### config.mk
export PLATFORM = ihp-sg13g2
export DESIGN_NAME = reg_debug_master
export DESIGN_NICKNAME = d
export VERILOG_FILES = /design/src/rtl/reg_debug_master.sv
export SDC_FILE = /design/constraint.sdc
export NUM_CORES = 1
export LEC_CHECK = 0
export BUFFER_PORTS_ARGS = -buffer_cell sg13g2_buf_2
export CAP_MARGIN = 5
export CORE_MARGIN = 20
export CORE_UTILIZATION = 45
export CTS_CLUSTER_DIAMETER = 30
export CTS_CLUSTER_SIZE = 7
export DETAILED_ROUTE_END_ITERATION = 10
export MAX_ROUTING_LAYER = Metal4
export PLACE_DENSITY = 0.78
export SLEW_MARGIN = 15
export SYNTH_ARGS = -nofsm -noshare
export SYNTH_HDL_FRONTEND = slang
export SYNTH_SLANG_ARGS = --single-unit
### constraint.sdc
create_clock -name clk -period 1.3 [get_ports clk]
set_clock_uncertainty 0.2 [all_clocks]
set_input_delay 0.26 -clock clk [delete_from_list [all_inputs] [get_ports clk]]
set_output_delay 0.26 -clock clk [all_outputs]
set_load 0.01 [all_outputs]
### src/rtl/reg_debug_master.sv
// Debug master that runs READ/WRITE/DUMP/CLEAR commands against an external register file
// and streams register contents back as responses. Define RDM_CLEAR_EN to enable CLEAR.
module reg_debug_master #(
  parameter int unsigned DATA_WIDTH     = 32,
  parameter int unsigned REG_ADDR_WIDTH = 5
) (
  input  logic                      clk,
  input  logic                      reset,
  input  logic                      cmd_valid,
  output logic                      cmd_ready,
  input  logic [1:0]                cmd_op,
  input  logic [REG_ADDR_WIDTH-1:0] cmd_addr,
  input  logic [DATA_WIDTH-1:0]     cmd_data,
  output logic                      rsp_valid,
  input  logic                      rsp_ready,
  output logic [REG_ADDR_WIDTH-1:0] rsp_addr,
  output logic [DATA_WIDTH-1:0]     rsp_data,
  output logic                      rsp_last,
  output logic                      rsp_err,
  output logic [REG_ADDR_WIDTH-1:0] rf_read_addr,
  input  logic [DATA_WIDTH-1:0]     rf_read_data,
  output logic                      rf_write_en,
  output logic [REG_ADDR_WIDTH-1:0] rf_write_addr,
  output logic [DATA_WIDTH-1:0]     rf_write_data,
  output logic                      busy
);

  localparam logic [REG_ADDR_WIDTH-1:0] LastIdx = '1;
  localparam logic [REG_ADDR_WIDTH-1:0] OneIdx  = REG_ADDR_WIDTH'(1);

  typedef enum logic [2:0] {StIdle, StRead, StWrite, StDump, StClear, StResp} state_e;

  state_e                    state_q, state_d;
  logic [REG_ADDR_WIDTH-1:0] cnt_q, cnt_d;
  logic                      cmd_ready_q, cmd_ready_d;
  logic                      rsp_valid_q, rsp_valid_d;
  logic [REG_ADDR_WIDTH-1:0] rsp_addr_q, rsp_addr_d;
  logic [DATA_WIDTH-1:0]     rsp_data_q, rsp_data_d;
  logic                      rsp_last_q, rsp_last_d;
  logic                      rsp_err_q, rsp_err_d;
  logic [REG_ADDR_WIDTH-1:0] rf_read_addr_q, rf_read_addr_d;
  logic                      rf_write_en_q, rf_write_en_d;
  logic [REG_ADDR_WIDTH-1:0] rf_write_addr_q, rf_write_addr_d;
  logic [DATA_WIDTH-1:0]     rf_write_data_q, rf_write_data_d;
  logic                      busy_q, busy_d;

  always_comb begin
    state_d         = state_q;
    cnt_d           = cnt_q;
    cmd_ready_d     = cmd_ready_q;
    rsp_valid_d     = rsp_valid_q;
    rsp_addr_d      = rsp_addr_q;
    rsp_data_d      = rsp_data_q;
    rsp_last_d      = rsp_last_q;
    rsp_err_d       = rsp_err_q;
    rf_read_addr_d  = rf_read_addr_q;
    rf_write_en_d   = rf_write_en_q;
    rf_write_addr_d = rf_write_addr_q;
    rf_write_data_d = rf_write_data_q;

    unique case (state_q)
      StIdle: begin
        // cmd_ready is registered, so it first rises one edge after reset release
        cmd_ready_d = 1'b1;
        if (cmd_valid && cmd_ready_q) begin
          cmd_ready_d = 1'b0;
          unique case (cmd_op)
            2'b00: begin
              state_d        = StRead;
              rf_read_addr_d = cmd_addr;
            end
            2'b01: begin
              state_d         = StWrite;
              rf_write_en_d   = 1'b1;
              rf_write_addr_d = cmd_addr;
              rf_write_data_d = cmd_data;
            end
            2'b10: begin
              state_d        = StDump;
              cnt_d          = '0;
              rf_read_addr_d = '0;
            end
            default: begin
              state_d = StClear;
`ifdef RDM_CLEAR_EN
              rf_write_en_d   = 1'b1;
              rf_write_addr_d = OneIdx;
              rf_write_data_d = '0;
`endif
            end
          endcase
        end
      end

      StRead: begin
        rsp_valid_d = 1'b1;
        rsp_addr_d  = rf_read_addr_q;
        rsp_data_d  = rf_read_data;
        rsp_last_d  = 1'b1;
        rsp_err_d   = 1'b0;
        state_d     = StResp;
      end

      StWrite: begin
        rf_write_en_d = 1'b0;
        cmd_ready_d   = 1'b1;
        state_d       = StIdle;
      end

      StDump: begin
        rsp_valid_d = 1'b1;
        rsp_addr_d  = cnt_q;
        rsp_data_d  = rf_read_data;
        rsp_last_d  = (cnt_q == LastIdx);
        rsp_err_d   = 1'b0;
        state_d     = StResp;
      end

      StClear: begin
`ifdef RDM_CLEAR_EN
        // Walk indices 1..NREG-1; index 0 is hardwired and never written
        if (rf_write_addr_q == LastIdx) begin
          rf_write_en_d = 1'b0;
          rsp_valid_d   = 1'b1;
          rsp_addr_d    = '0;
          rsp_data_d    = '0;
          rsp_last_d    = 1'b1;
          rsp_err_d     = 1'b0;
          state_d       = StResp;
        end else begin
          rf_write_addr_d = rf_write_addr_q + OneIdx;
        end
`else
        rsp_valid_d = 1'b1;
        rsp_addr_d  = '0;
        rsp_data_d  = '0;
        rsp_last_d  = 1'b1;
        rsp_err_d   = 1'b1;
        state_d     = StResp;
`endif
      end

      StResp: begin
        if (rsp_ready) begin
          rsp_valid_d = 1'b0;
          if (rsp_last_q) begin
            cnt_d       = '0;
            cmd_ready_d = 1'b1;
            state_d     = StIdle;
          end else begin
            // Only DUMP produces non-last responses: advance to the next index
            cnt_d          = cnt_q + OneIdx;
            rf_read_addr_d = cnt_q + OneIdx;
            state_d        = StDump;
          end
        end
      end

      default: begin
        state_d = StIdle;
      end
    endcase

    busy_d = (state_d != StIdle);
  end

  always_ff @(posedge clk or negedge reset) begin
    if (!reset) begin
      state_q         <= StIdle;
      cnt_q           <= '0;
      cmd_ready_q     <= 1'b0;
      rsp_valid_q     <= 1'b0;
      rsp_addr_q      <= '0;
      rsp_data_q      <= '0;
      rsp_last_q      <= 1'b0;
      rsp_err_q       <= 1'b0;
      rf_read_addr_q  <= '0;
      rf_write_en_q   <= 1'b0;
      rf_write_addr_q <= '0;
      rf_write_data_q <= '0;
      busy_q          <= 1'b0;
    end else begin
      state_q         <= state_d;
      cnt_q           <= cnt_d;
      cmd_ready_q     <= cmd_ready_d;
      rsp_valid_q     <= rsp_valid_d;
      rsp_addr_q      <= rsp_addr_d;
      rsp_data_q      <= rsp_data_d;
      rsp_last_q      <= rsp_last_d;
      rsp_err_q       <= rsp_err_d;
      rf_read_addr_q  <= rf_read_addr_d;
      rf_write_en_q   <= rf_write_en_d;
      rf_write_addr_q <= rf_write_addr_d;
      rf_write_data_q <= rf_write_data_d;
      busy_q          <= busy_d;
    end
  end

  assign cmd_ready     = cmd_ready_q;
  assign rsp_valid     = rsp_valid_q;
  assign rsp_addr      = rsp_addr_q;
  assign rsp_data      = rsp_data_q;
  assign rsp_last      = rsp_last_q;
  assign rsp_err       = rsp_err_q;
  assign rf_read_addr  = rf_read_addr_q;
  assign rf_write_en   = rf_write_en_q;
  assign rf_write_addr = rf_write_addr_q;
  assign rf_write_data = rf_write_data_q;
  assign busy          = busy_q;

endmodule

==> key figures, run 1 <==
Run status
  – Status: complete, but fails checks
  – Failing checks: max-fanout violations

Timing
  – Final period util: 0.954
  – Max-fanout violation count: 1
  – Setup Viol. Count Final: 0
  – Minimum clock period: around 1.2 ns
  – Slew margin rel.: 0.912
  – Hold Vio Cnt, Final: 0
  – RSZ-0062 raised after global routing: no
  – Worst-margin pin slew: between 0.2 and 0.25 ns
  – Max-slew violation count: 0
  – F_max: between 800 and 900 MHz

Die
  – Tap Cells: 0
  – Die area: 27400 um2
  – Row cnt: 32
  – Chip height: 166 um
  – Die width: between 150 and 200 um
  – Core ar.: 15200 um2
  – # IOs: between 150 and 200
  – Initial Utilization: 0.468

Synthesis
  – Synth Instances: 328
  – Commonest register cell after synthesis: dfrbpq_1
  – Count leader, synth: dfrbpq_1
  – Synth top cells by count: dfrbpq_1 (93), inv_1 (46), mux2_1 (42)
  – Sequential area share after synthesis: 0.642
  – Synth warnings: 1
  – Top cells by area, synth: dfrbpq_1 (64%), mux2_1 (11%), a22oi_1 (5.8%), inv_1 (3.5%), o21ai_1 (2.3%)
  – Yosys cell types: 30
  – Post-synth top area share: 0.642
  – Synthesized area: 7090 um2
  – Syn_area_per_cell: roughly 22 um2
  – Synthesized Nets: approximately 400
  – Seq cells post-synth: 93
  – Area leader, netlist: dfrbpq_1

Worst setup path
  – Startpoint Class: flip-flop
  – Critical Path, Cell by Cell: nor3_2, buf_1, nand2b_1, a22oi_1, buf_8, mux2_1
  – CP Data Arrival Time: about 1.3 ns
  – Kind of critical path: reg -> reg
  – Slowest cell on crit path: dfrbpq_2
  – Worst Path Required: roughly 1.3 ns
  – Crit. End Element: flip-flop
  – Worst-path maximum fanout: 6
  – Reg2Reg Depth: 6
  – Critical Path Max Stage Delay: around 0.22 ns

Route
  – Final ANT Viol Nets: 0
  – Initial DRC count: between 100 and 150
  – WL/cell: 30.2 um
  – Via count: between 3000 and 4000
  – TritonRoute pass-1 iters: 4
  – WL final: between 15000 and 20000 um
  – Via density: around 5.7
  – Drt drc: 0

Global routing
  – Initial antenna violation count: 0
  – Total gr overflow: 0
  – Vias in the first global route: 3801
  – First-pass GRT wire length: 27700 um
  – Gr usage total: 0.128
  – Pin count of the biggest net entering global routing: 17

Clock tree
  – CTS sink count: between 90 and 100
  – Max Buffers Root-to-Sink: 2
  – Worst-Skew Late Latency: roughly 0.34 ns
  – Total CTS buffers: 17
  – CTS tree: done
  – CTS H-tree lvls: 4
  – CTS clk-pin slew, worst paths: ~0.04 ns
  – Clock root cell: buf_4

Layout
  – Layout cell share with drive strength beyond 1: 0.342
  – Filler Cells Inserted: between 600 and 700
  – Post-Layout Inst Area: 10600 um2
  – ANT cells: 0
  – NumNets Final: 699
  – Area delta synth->final: 49.2%

Worst hold path
  – Hold crit path type: in -> reg
  – Hold Path Depth: 3

Place
  – Port bufs: 159
  – DP HPWL: between 10000 and 15000 um
  – RD Place Congestion: between 0.6 and 0.7
  – DP Area: 8950 um2

Power and ir drop
  – Total power: approximately 11 mW
  – Leak: between 300 and 400 nW
  – PD cells: about 1100 nW/um2
  – Maximum vdd drop: 13900 uV

Flow run
  – Max_cap viols: 0
metal layers:
metal / routed length, um / up-vias / track usage
Metal1: - / 1805 / -
Metal2: 10900 / 1647 / 0.253
Metal3: 7320 / 122 / 0.127
Metal4: 698 / 0 / 0.00235
Metal5: 0 / - / -
final cells by class:
type                       count  area (um2)  share of cell area
sequential                    93        4560               0.431
timing repair buffer         295        3270               0.309
multi-input combinational    171        2090               0.198
clock buffer                  17         392              0.0370
inverter                      46         250              0.0237
clock inverter                 3        16.3             0.00154
final timing paths:
path | startpoint | to | slack [ns]
worst min register to register | rsp_valid$_DFFE_PN0P_ | rsp_valid$_DFFE_PN0P_ | 0.10
worst max register to register | state_q[1]$_DFF_PN0_ | rf_read_addr[4]$_DFFE_PN0P_ | 0.06
worst max-delay path | state_q[1]$_DFF_PN0_ | rf_read_addr[4]$_DFFE_PN0P_ | 0.06
worst min-delay path | cmd_valid | state_q[2]$_DFF_PN0_ | 0.03
min in group asynchronous | reset | rsp_data[25]$_DFFE_PN0P_ | 0.37
max in group asynchronous | reset | rf_write_data[5]$_DFFE_PN0P_ | 0.19
cells by family after synthesis:
| family | after synthesis | share of synthesized area |
|---|---|---|
| flops | 93 | 0.642 |
| compound gates | 78 | 0.117 |
| buf+inv | 64 | 0.0635 |
| simple gates | 48 | 0.0635 |
| mux | 42 | 0.107 |
| xor+xnor | 3 | 0.00614 |
registers in the layout (all words and copies together), names as in the netlist:
signal,cells
state_q,3
rsp_last,1
rf_write_en,1
rf_read_addr,5
rf_write_addr,5
cnt_q,5
rsp_data,32
rsp_err,1
busy,1
rsp_addr,5
rf_write_data,32
rsp_valid,1
cmd_ready,1
timing repair:
item                                   4_1_cts  5_1_grt
setup buffers                                2        2
pin swaps                                    1        2
setup endpoints to repair                    8       60
hold buffers                                72        0
endpoints found under the hold margin       75        0
resized for setup                            3        7
where the power goes:
group,switching [mW],internal (mW)
combinational,1.71,1.73
sequential,0.468,5.60
clock,0.713,0.935
total,2.89,8.27
critical path, delay by kind of cell, from the launching register on:
kind / cells / cell delay [ns]
AOI/OAI and AO/OA: 1 / 0.13
buffers and inverters: 2 / 0.23
DFF: 1 / 0.22
muxes: 1 / 0.16
and+or+nand+nor: 2 / 0.19
per-stage QoR:
stage	TNS [ns]	hold WS [ns]	instances	utilization	setup slack, ns
2_1_floorplan	0	0.0882	328	-	0.0837
3_3_place_gp	0	0.0851	529	0.590	0.0448
3_5_place_dp	-0.326	0.0905	530	0.590	-0.0679
4_1_cts	0	0.0343	624	0.696	0.00277
5_1_grt	0	0.0299	625	0.698	0.00683
6_report	0	0.0337	625	0.698	0.0593
placed cells by master, fill, tap and decap left out, types with 2 or more instances in the layout:
| master | instances |
|---|---|
| and2_1 | 2 |
| nand4_1 | 3 |
| a22oi_1 | 38 |
| inv_1 | 49 |
| buf_2 | 177 |
| nand3_1 | 5 |
| a221oi_1 | 5 |
| mux2_1 | 42 |
| nand2b_1 | 9 |
| o21ai_1 | 18 |
| or2_1 | 2 |
| dfrbpq_2 | 2 |
| a21o_1 | 6 |
| dfrbpq_1 | 91 |
| buf_4 | 7 |
| nor2_1 | 5 |
| a21oi_1 | 10 |
| xnor2_1 | 3 |
| nand2_1 | 9 |
| buf_1 | 33 |
| dlygate4sd3_1 | 71 |
| nor2b_1 | 3 |
| nor2b_2 | 2 |
| buf_8 | 23 |
No activity file was read; power rests on OpenSTA's default activity.
==> run 2, diff against run 1 <==
--- a/config.mk
+++ b/config.mk
@@ -5,7 +5,7 @@
 export SDC_FILE = /design/constraint.sdc
 export NUM_CORES = 1
 export LEC_CHECK = 0
-export BUFFER_PORTS_ARGS = -buffer_cell sg13g2_buf_2
+export BUFFER_PORTS_ARGS = -buffer_cell sg13g2_buf_1
 export CAP_MARGIN = 5
 export CORE_MARGIN = 20
 export CORE_UTILIZATION = 45
==> run 2 against run 1 <==
Against the previous run: register-to-register slack about the same; combinational power decreased by 8.1%; routed wire length decreased by 5.8%; sequential share of layout area increased by 1.3 points; largest power group unchanged; power decreased by 3.1%; via count decreased by 1.6%; the run still ends with max-fanout violations unresolved.
==> key figures, run 2 (synthesized netlist as in run 1, its figures left out) <==
Power and ir drop
  – Leak: 395 nW
  – PD cells: approximately 1100 nW/um2
  – Maximum vdd drop: 21300 uV
  – Total power: 10.8 mW

Die
  – Die area: ~27000 um2
  – Chip height: roughly 170 um
  – Row cnt: 32
  – Tap Cells: 0
  – # IOs: 160
  – Initial Utilization: 0.468
  – Die width: roughly 170 um
  – Core ar.: about 15000 um2

Place
  – Pre-CTS setup slack: -0.00604 ns
  – Placed insts: roughly 540
  – Port bufs: between 150 and 200
  – DP HPWL: ~13000 um
  – RD Place Congestion: ~0.65
  – DP Area: ~8700 um2

Worst setup path
  – Startpoint Class: flip-flop
  – Worst Path Required: 1.30 ns
  – CP Data Arrival Time: ~1.2 ns
  – Reg2Reg Depth: 6
  – Crit. End Element: flip-flop
  – Kind of critical path: reg -> reg
  – Worst-path maximum fanout: 8

Route
  – Via density: around 5.6
  – Via count: roughly 3500
  – Initial DRC count: roughly 140
  – WL final: 17800 um
  – Final ANT Viol Nets: 0
  – Drt drc: 0
  – TritonRoute pass-1 iters: 4
  – WL/cell: about 28 um

Clock tree
  – CTS clk-pin slew, worst paths: ~0.040 ns
  – Total CTS buffers: 17
  – CTS sink count: 93
  – CTS H-tree lvls: 4
  – CTS tree: done
  – Max Buffers Root-to-Sink: 2
  – Clock root cell: buf_4
  – Worst-Skew Late Latency: approximately 0.33 ns

Layout
  – NumNets Final: 700
  – Layout Cells excl Fill: between 600 and 700
  – Area delta synth->final: 44.9%
  – Post-Layout Inst Area: between 10000 and 15000 um2
  – Layout cell share with drive strength beyond 1: 0.0927
  – ANT cells: 0
  – Most common cell after layout, fill and taps aside: buf_1
  – Most frequent cells in the layout: buf_1 (193), dfrbpq_1 (90), dlygate4sd3_1 (70)

Global routing
  – Gr usage total: 0.121
  – Pin count of the biggest net entering global routing: 17
  – Vias in the first global route: roughly 3600
  – First-pass GRT wire length: roughly 26000 um
  – Total gr overflow: 0
  – Initial antenna violation count: 0

Timing
  – Hold Vio Cnt, Final: 0
  – RSZ-0062 raised after global routing: no
  – TNS Setup: 0 ns
  – Slew margin rel.: 0.908
  – Worst-margin pin slew: 0.232 ns
  – Minimum clock period: approximately 1.2 ns
  – Max-slew violation count: 0
  – F_max: slightly above 800 MHz
  – Setup Viol. Count Final: 0
  – Max-fanout violation count: 1
  – Final period util: 0.950
  – Final setup margin: roughly 0.065 ns

Run status
  – Failing checks: max-fanout violations
  – Status: complete, but fails checks

Flow run
  – Max_cap viols: 0

Worst hold path
  – Hold Path Depth: 3
  – Hold crit path type: in -> reg
run 2: layer usage:
metal	vias up	track usage	routed length, um	share of wire
Metal5	-	-	0	0
Metal4	0	0.00168	490	0.028
Metal3	81	0.121	6960	0.39
Metal2	1623	0.241	10400	0.58
Metal1	1812	-	-	-
run 2: power breakdown:
part           internal [mW]  switching, mW
logic                   1.51           1.65
registers               5.60          0.435
clock network          0.934          0.677
total                   8.05           2.76
run 2: stage by stage:
stage	hold WS, ns	util
finish	0.0221	0.678
global route	0.00636	0.678
CTS	0.00416	0.675
detailed placement	0.0814	0.573
global placement	0.0797	0.573
floorplan	0.0882	-
run 2: worst paths after layout:
path | end | slack, ns | from
worst max-delay path | rf_write_data[1]$_DFFE_PN0P_ | 0.06 | state_q[2]$_DFF_PN0_
worst min-delay path | state_q[0]$_DFF_PN0_ | 0.02 | cmd_op[0]
worst max register to register | rf_write_data[1]$_DFFE_PN0P_ | 0.06 | state_q[2]$_DFF_PN0_
worst min register to register | rsp_valid$_DFFE_PN0P_ | 0.09 | rsp_valid$_DFFE_PN0P_
max in group asynchronous | rf_write_data[10]$_DFFE_PN0P_ | 0.37 | reset
min in group asynchronous | rsp_valid$_DFFE_PN0P_ | 0.07 | reset
run 2: area by class of cell:
cell class / count / area, um2
fillers: 665 / 4870
flip-flops and latches: 93 / 4560
repair buffers: 296 / 2970
multi-input cells: 171 / 2090
clock buffers: 17 / 392
inverters: 46 / 250
clock inverters: 3 / 16.3
run 2: timing repair:
item | CTS | global route
hold buffers | 70 | 0
gates resized for setup | 0 | 13
endpoints found under the hold margin | 71 | 0
setup buffers | 0 | 1
endpoints found under the setup margin | 0 | 67
run 2: worst max-delay path: stages, from the launching register on:
cell and delay (ns):
dfrbpq_2 0.20, nor3_2 0.10, and4_1 0.18, nand2b_2 0.08, buf_8 0.10, buf_8 0.09
mux2_1 0.16
==> run 3, diff against run 2 <==
--- a/config.mk
+++ b/config.mk
@@ -5,6 +5,7 @@
 export SDC_FILE = /design/constraint.sdc
 export NUM_CORES = 1
 export LEC_CHECK = 0
+export ABC_AREA = 1
 export BUFFER_PORTS_ARGS = -buffer_cell sg13g2_buf_1
 export CAP_MARGIN = 5
 export CORE_MARGIN = 20
==> run 3 against run 2 <==
Against the previous run: the flow still finishes with violations (max-fanout violations); count of clock-buffer cells in the layout is the same; global-route usage is essentially flat; sequential power is essentially flat; non-clock buffer count shrank 1; clock power is essentially flat; critical path depth grew 3; combinational power shrank 1%; routed wire length grew 1.7%; critical endpoint is now cnt_q[1]$_DFFE_PN0P_; largest power group unchanged.
==> key figures, run 3 <==
Run status
  – Status: complete, but fails checks
  – Failing checks: max-fanout violations

Clock tree
  – CTS clk-pin slew, worst paths: roughly 0.040 ns
  – CTS H-tree lvls: 4
  – CTS sink count: 93
  – Max Buffers Root-to-Sink: 2
  – Total CTS buffers: 17
  – Clock root cell: buf_4
  – Worst-Skew Late Latency: about 0.33 ns
  – CTS tree: done

Timing
  – Worst hold slack: approximately 0.045 ns
  – Max-slew violation count: 0
  – Setup Viol. Count Final: 0
  – Max-fanout violation count: 1
  – TNS Setup: 0 ns
  – Minimum clock period: ~1.2 ns
  – Final period util: 0.956
  – Slew margin rel.: 0.910
  – F_max: between 800 and 900 MHz
  – Worst-margin pin slew: between 0.2 and 0.25 ns
  – Final setup margin: roughly 0.058 ns
  – Hold Vio Cnt, Final: 0

Route
  – Final ANT Viol Nets: 0
  – WL Metal3: 6500 um
  – Routed length on Metal2: approximately 11000 um
  – Metal4 Routed Length: 829 um
  – Via count: 3647
  – TritonRoute pass-1 iters: 4
  – WL/cell: between 20 and 30 um
  – Via density: roughly 5.4
  – Initial DRC count: roughly 210
  – WL final: 18100 um
  – Drt drc: 0

Place
  – Port bufs: between 150 and 200
  – DP HPWL: 13300 um
  – Placed insts: 570
  – DP Area: between 8000 and 9000 um2
  – Pre-CTS setup slack: around 0.0071 ns
  – RD Place Congestion: slightly above 0.7

Synthesis
  – Yosys cell types: 24
  – Mux cell area share after synthesis: 0.0889
  – Commonest register cell after synthesis: dfrbpq_1
  – Count leader, synth: dfrbpq_1
  – Post-synth top area share: 0.637
  – Seq cells post-synth: 93
  – Synthesized area: between 7000 and 8000 um2
  – Synth top cells by count: dfrbpq_1 (93), nand2_1 (67), inv_1 (53)
  – Synthesized Nets: 446
  – Simple-gate share of the synthesized area: 0.122
  – Synth warnings: 1
  – Area leader, netlist: dfrbpq_1
  – Post-synthesis compound-gate area fraction: 0.0812
  – Sequential area share after synthesis: 0.637
  – Top cells by area, synth: dfrbpq_1 (64%), mux2_1 (8.9%), nand2_1 (6.8%), o21ai_1 (5.7%), inv_1 (4.0%)
  – Synth Instances: 371
  – XOR/XNOR Fraction of Synth Area: 0.00203
  – Largest family of logic cells by synthesized area: simple AND/OR/NAND/NOR gates
  – Syn_area_per_cell: roughly 19 um2

Die
  – Die area: approximately 28000 um2
  – # IOs: between 150 and 200
  – Core ar.: about 15000 um2
  – Tap Cells: 0
  – Row cnt: 32
  – Chip height: between 150 and 200 um
  – Die width: between 150 and 200 um
  – Initial Utilization: 0.470

Layout
  – ANT cells: 0
  – Most frequent cells in the layout: buf_1 (199), dfrbpq_1 (91), dlygate4sd3_1 (72)
  – Most common cell after layout, fill and taps aside: buf_1
  – Post-Layout Inst Area: a little over 10000 um2
  – Layout cell share with drive strength beyond 1: 0.0832
  – NumNets Final: about 750
  – Layout Cells excl Fill: roughly 670
  – Area delta synth->final: 44.7%
  – Finished Core Util: 0.680

Global routing
  – Grt Metal4 use: 0.00260
  – Pin count of the biggest net entering global routing: 17
  – Layer with the highest usage: Metal2
  – Initial antenna violation count: 0
  – Gr usage total: 0.122
  – Total gr overflow: 0
  – Vias in the first global route: between 3000 and 4000
  – GR Util Metal3: 0.111
  – GR Layer Usage Metal2: 0.255
  – First-pass GRT wire length: about 27000 um

Worst setup path
  – Startpoint Class: input port
  – Worst Path Required: roughly 1.3 ns
  – Crit. End Element: flip-flop
  – Worst-path maximum fanout: 6
  – CP Data Arrival Time: roughly 1.3 ns
  – Kind of critical path: in -> reg
  – Reg2Reg Depth: 7

Power and ir drop
  – Leak: between 300 and 400 nW
  – PD cells: around 1000 nW/um2
  – Maximum vdd drop: roughly 19000 uV
  – Total power: roughly 11 mW

Worst hold path
  – Hold Path Depth: 4
  – Hold crit path type: in -> reg

Flow run
  – Max_cap viols: 0
[run 3: changes by cell type after synthesis, moves of 4 or more]
| cell | change |
|---|---|
| buf_1 | -4 |
| inv_1 | +7 |
| a21o_1 | -5 |
| a221oi_1 | -5 |
| nor2_1 | +15 |
| o21ai_1 | +27 |
| mux2_1 | -7 |
| nand2b_1 | -7 |
| a22oi_1 | -30 |
| nand2_1 | +58 |
| nand2_2 | +5 |
[run 3: power by group]
| part | internal [mW] | total, mW | switching [mW] |
|---|---|---|---|
| registers | 5.62 | 6.03 | 0.416 |
| logic | 1.37 | 3.12 | 1.75 |
| clock network | 0.933 | 1.61 | 0.681 |
| total | 7.92 | 10.8 | 2.85 |
[run 3: critical path, cell delays in order]
cell,delay (ns)
dlygate4sd3_1,0.36
buf_1,0.08
inv_1,0.06
nor2b_1,0.16
nor2_2,0.07
nand2_2,0.08
buf_1,0.10
nand2_1,0.05
o21ai_1,0.04
[run 3: final timing paths]
check                                        start                            end  slack, ns
setup reg to reg              state_q[2]$_DFF_PN0_  rf_write_data[29]$_DFFE_PN0P_       0.06
max in group asynchronous                    reset       rsp_data[15]$_DFFE_PN0P_       0.52
setup / recovery                         rsp_ready           cnt_q[1]$_DFFE_PN0P_       0.06
hold / removal                           cmd_op[0]           state_q[0]$_DFF_PN0_       0.04
min in group asynchronous                    reset       rsp_data[24]$_DFFE_PN0P_       0.07
hold reg to reg            rsp_data[7]$_DFFE_PN0P_        rsp_data[7]$_DFFE_PN0P_       0.09
[run 3: metal layers]
metal,up-vias,part of all wire
Metal2,1683,0.59
Metal4,0,0.046
Metal1,1870,-
Metal5,-,0
Metal3,94,0.36
[run 3: cell families (layout without fill, tap and decap cells)]
kind of cell	after synthesis	in the layout
AOI/OAI and AO/OA	62	62
buffers and inverters	69	371
xor gates and xnor gates	1	1
and+or+nand+nor	111	111
muxes	35	35
DFF	93	93
[run 3: repair_timing]
| item | CTS | global route |
|---|---|---|
| setup buffers | 0 | 11 |
| endpoints found under the setup margin | 0 | 40 |
| endpoints found under the hold margin | 71 | 0 |
| resized for setup | 0 | 6 |
| hold buffers | 72 | 0 |
[run 3: layout make-up]
type | count | area, um2
fillers | 695 | 4870
flip-flops and latches | 93 | 4560
repair buffers | 295 | 2950
multi-input cells | 209 | 2100
clock buffers | 17 | 392
inverters | 56 | 314
clock inverters | 3 | 16.3
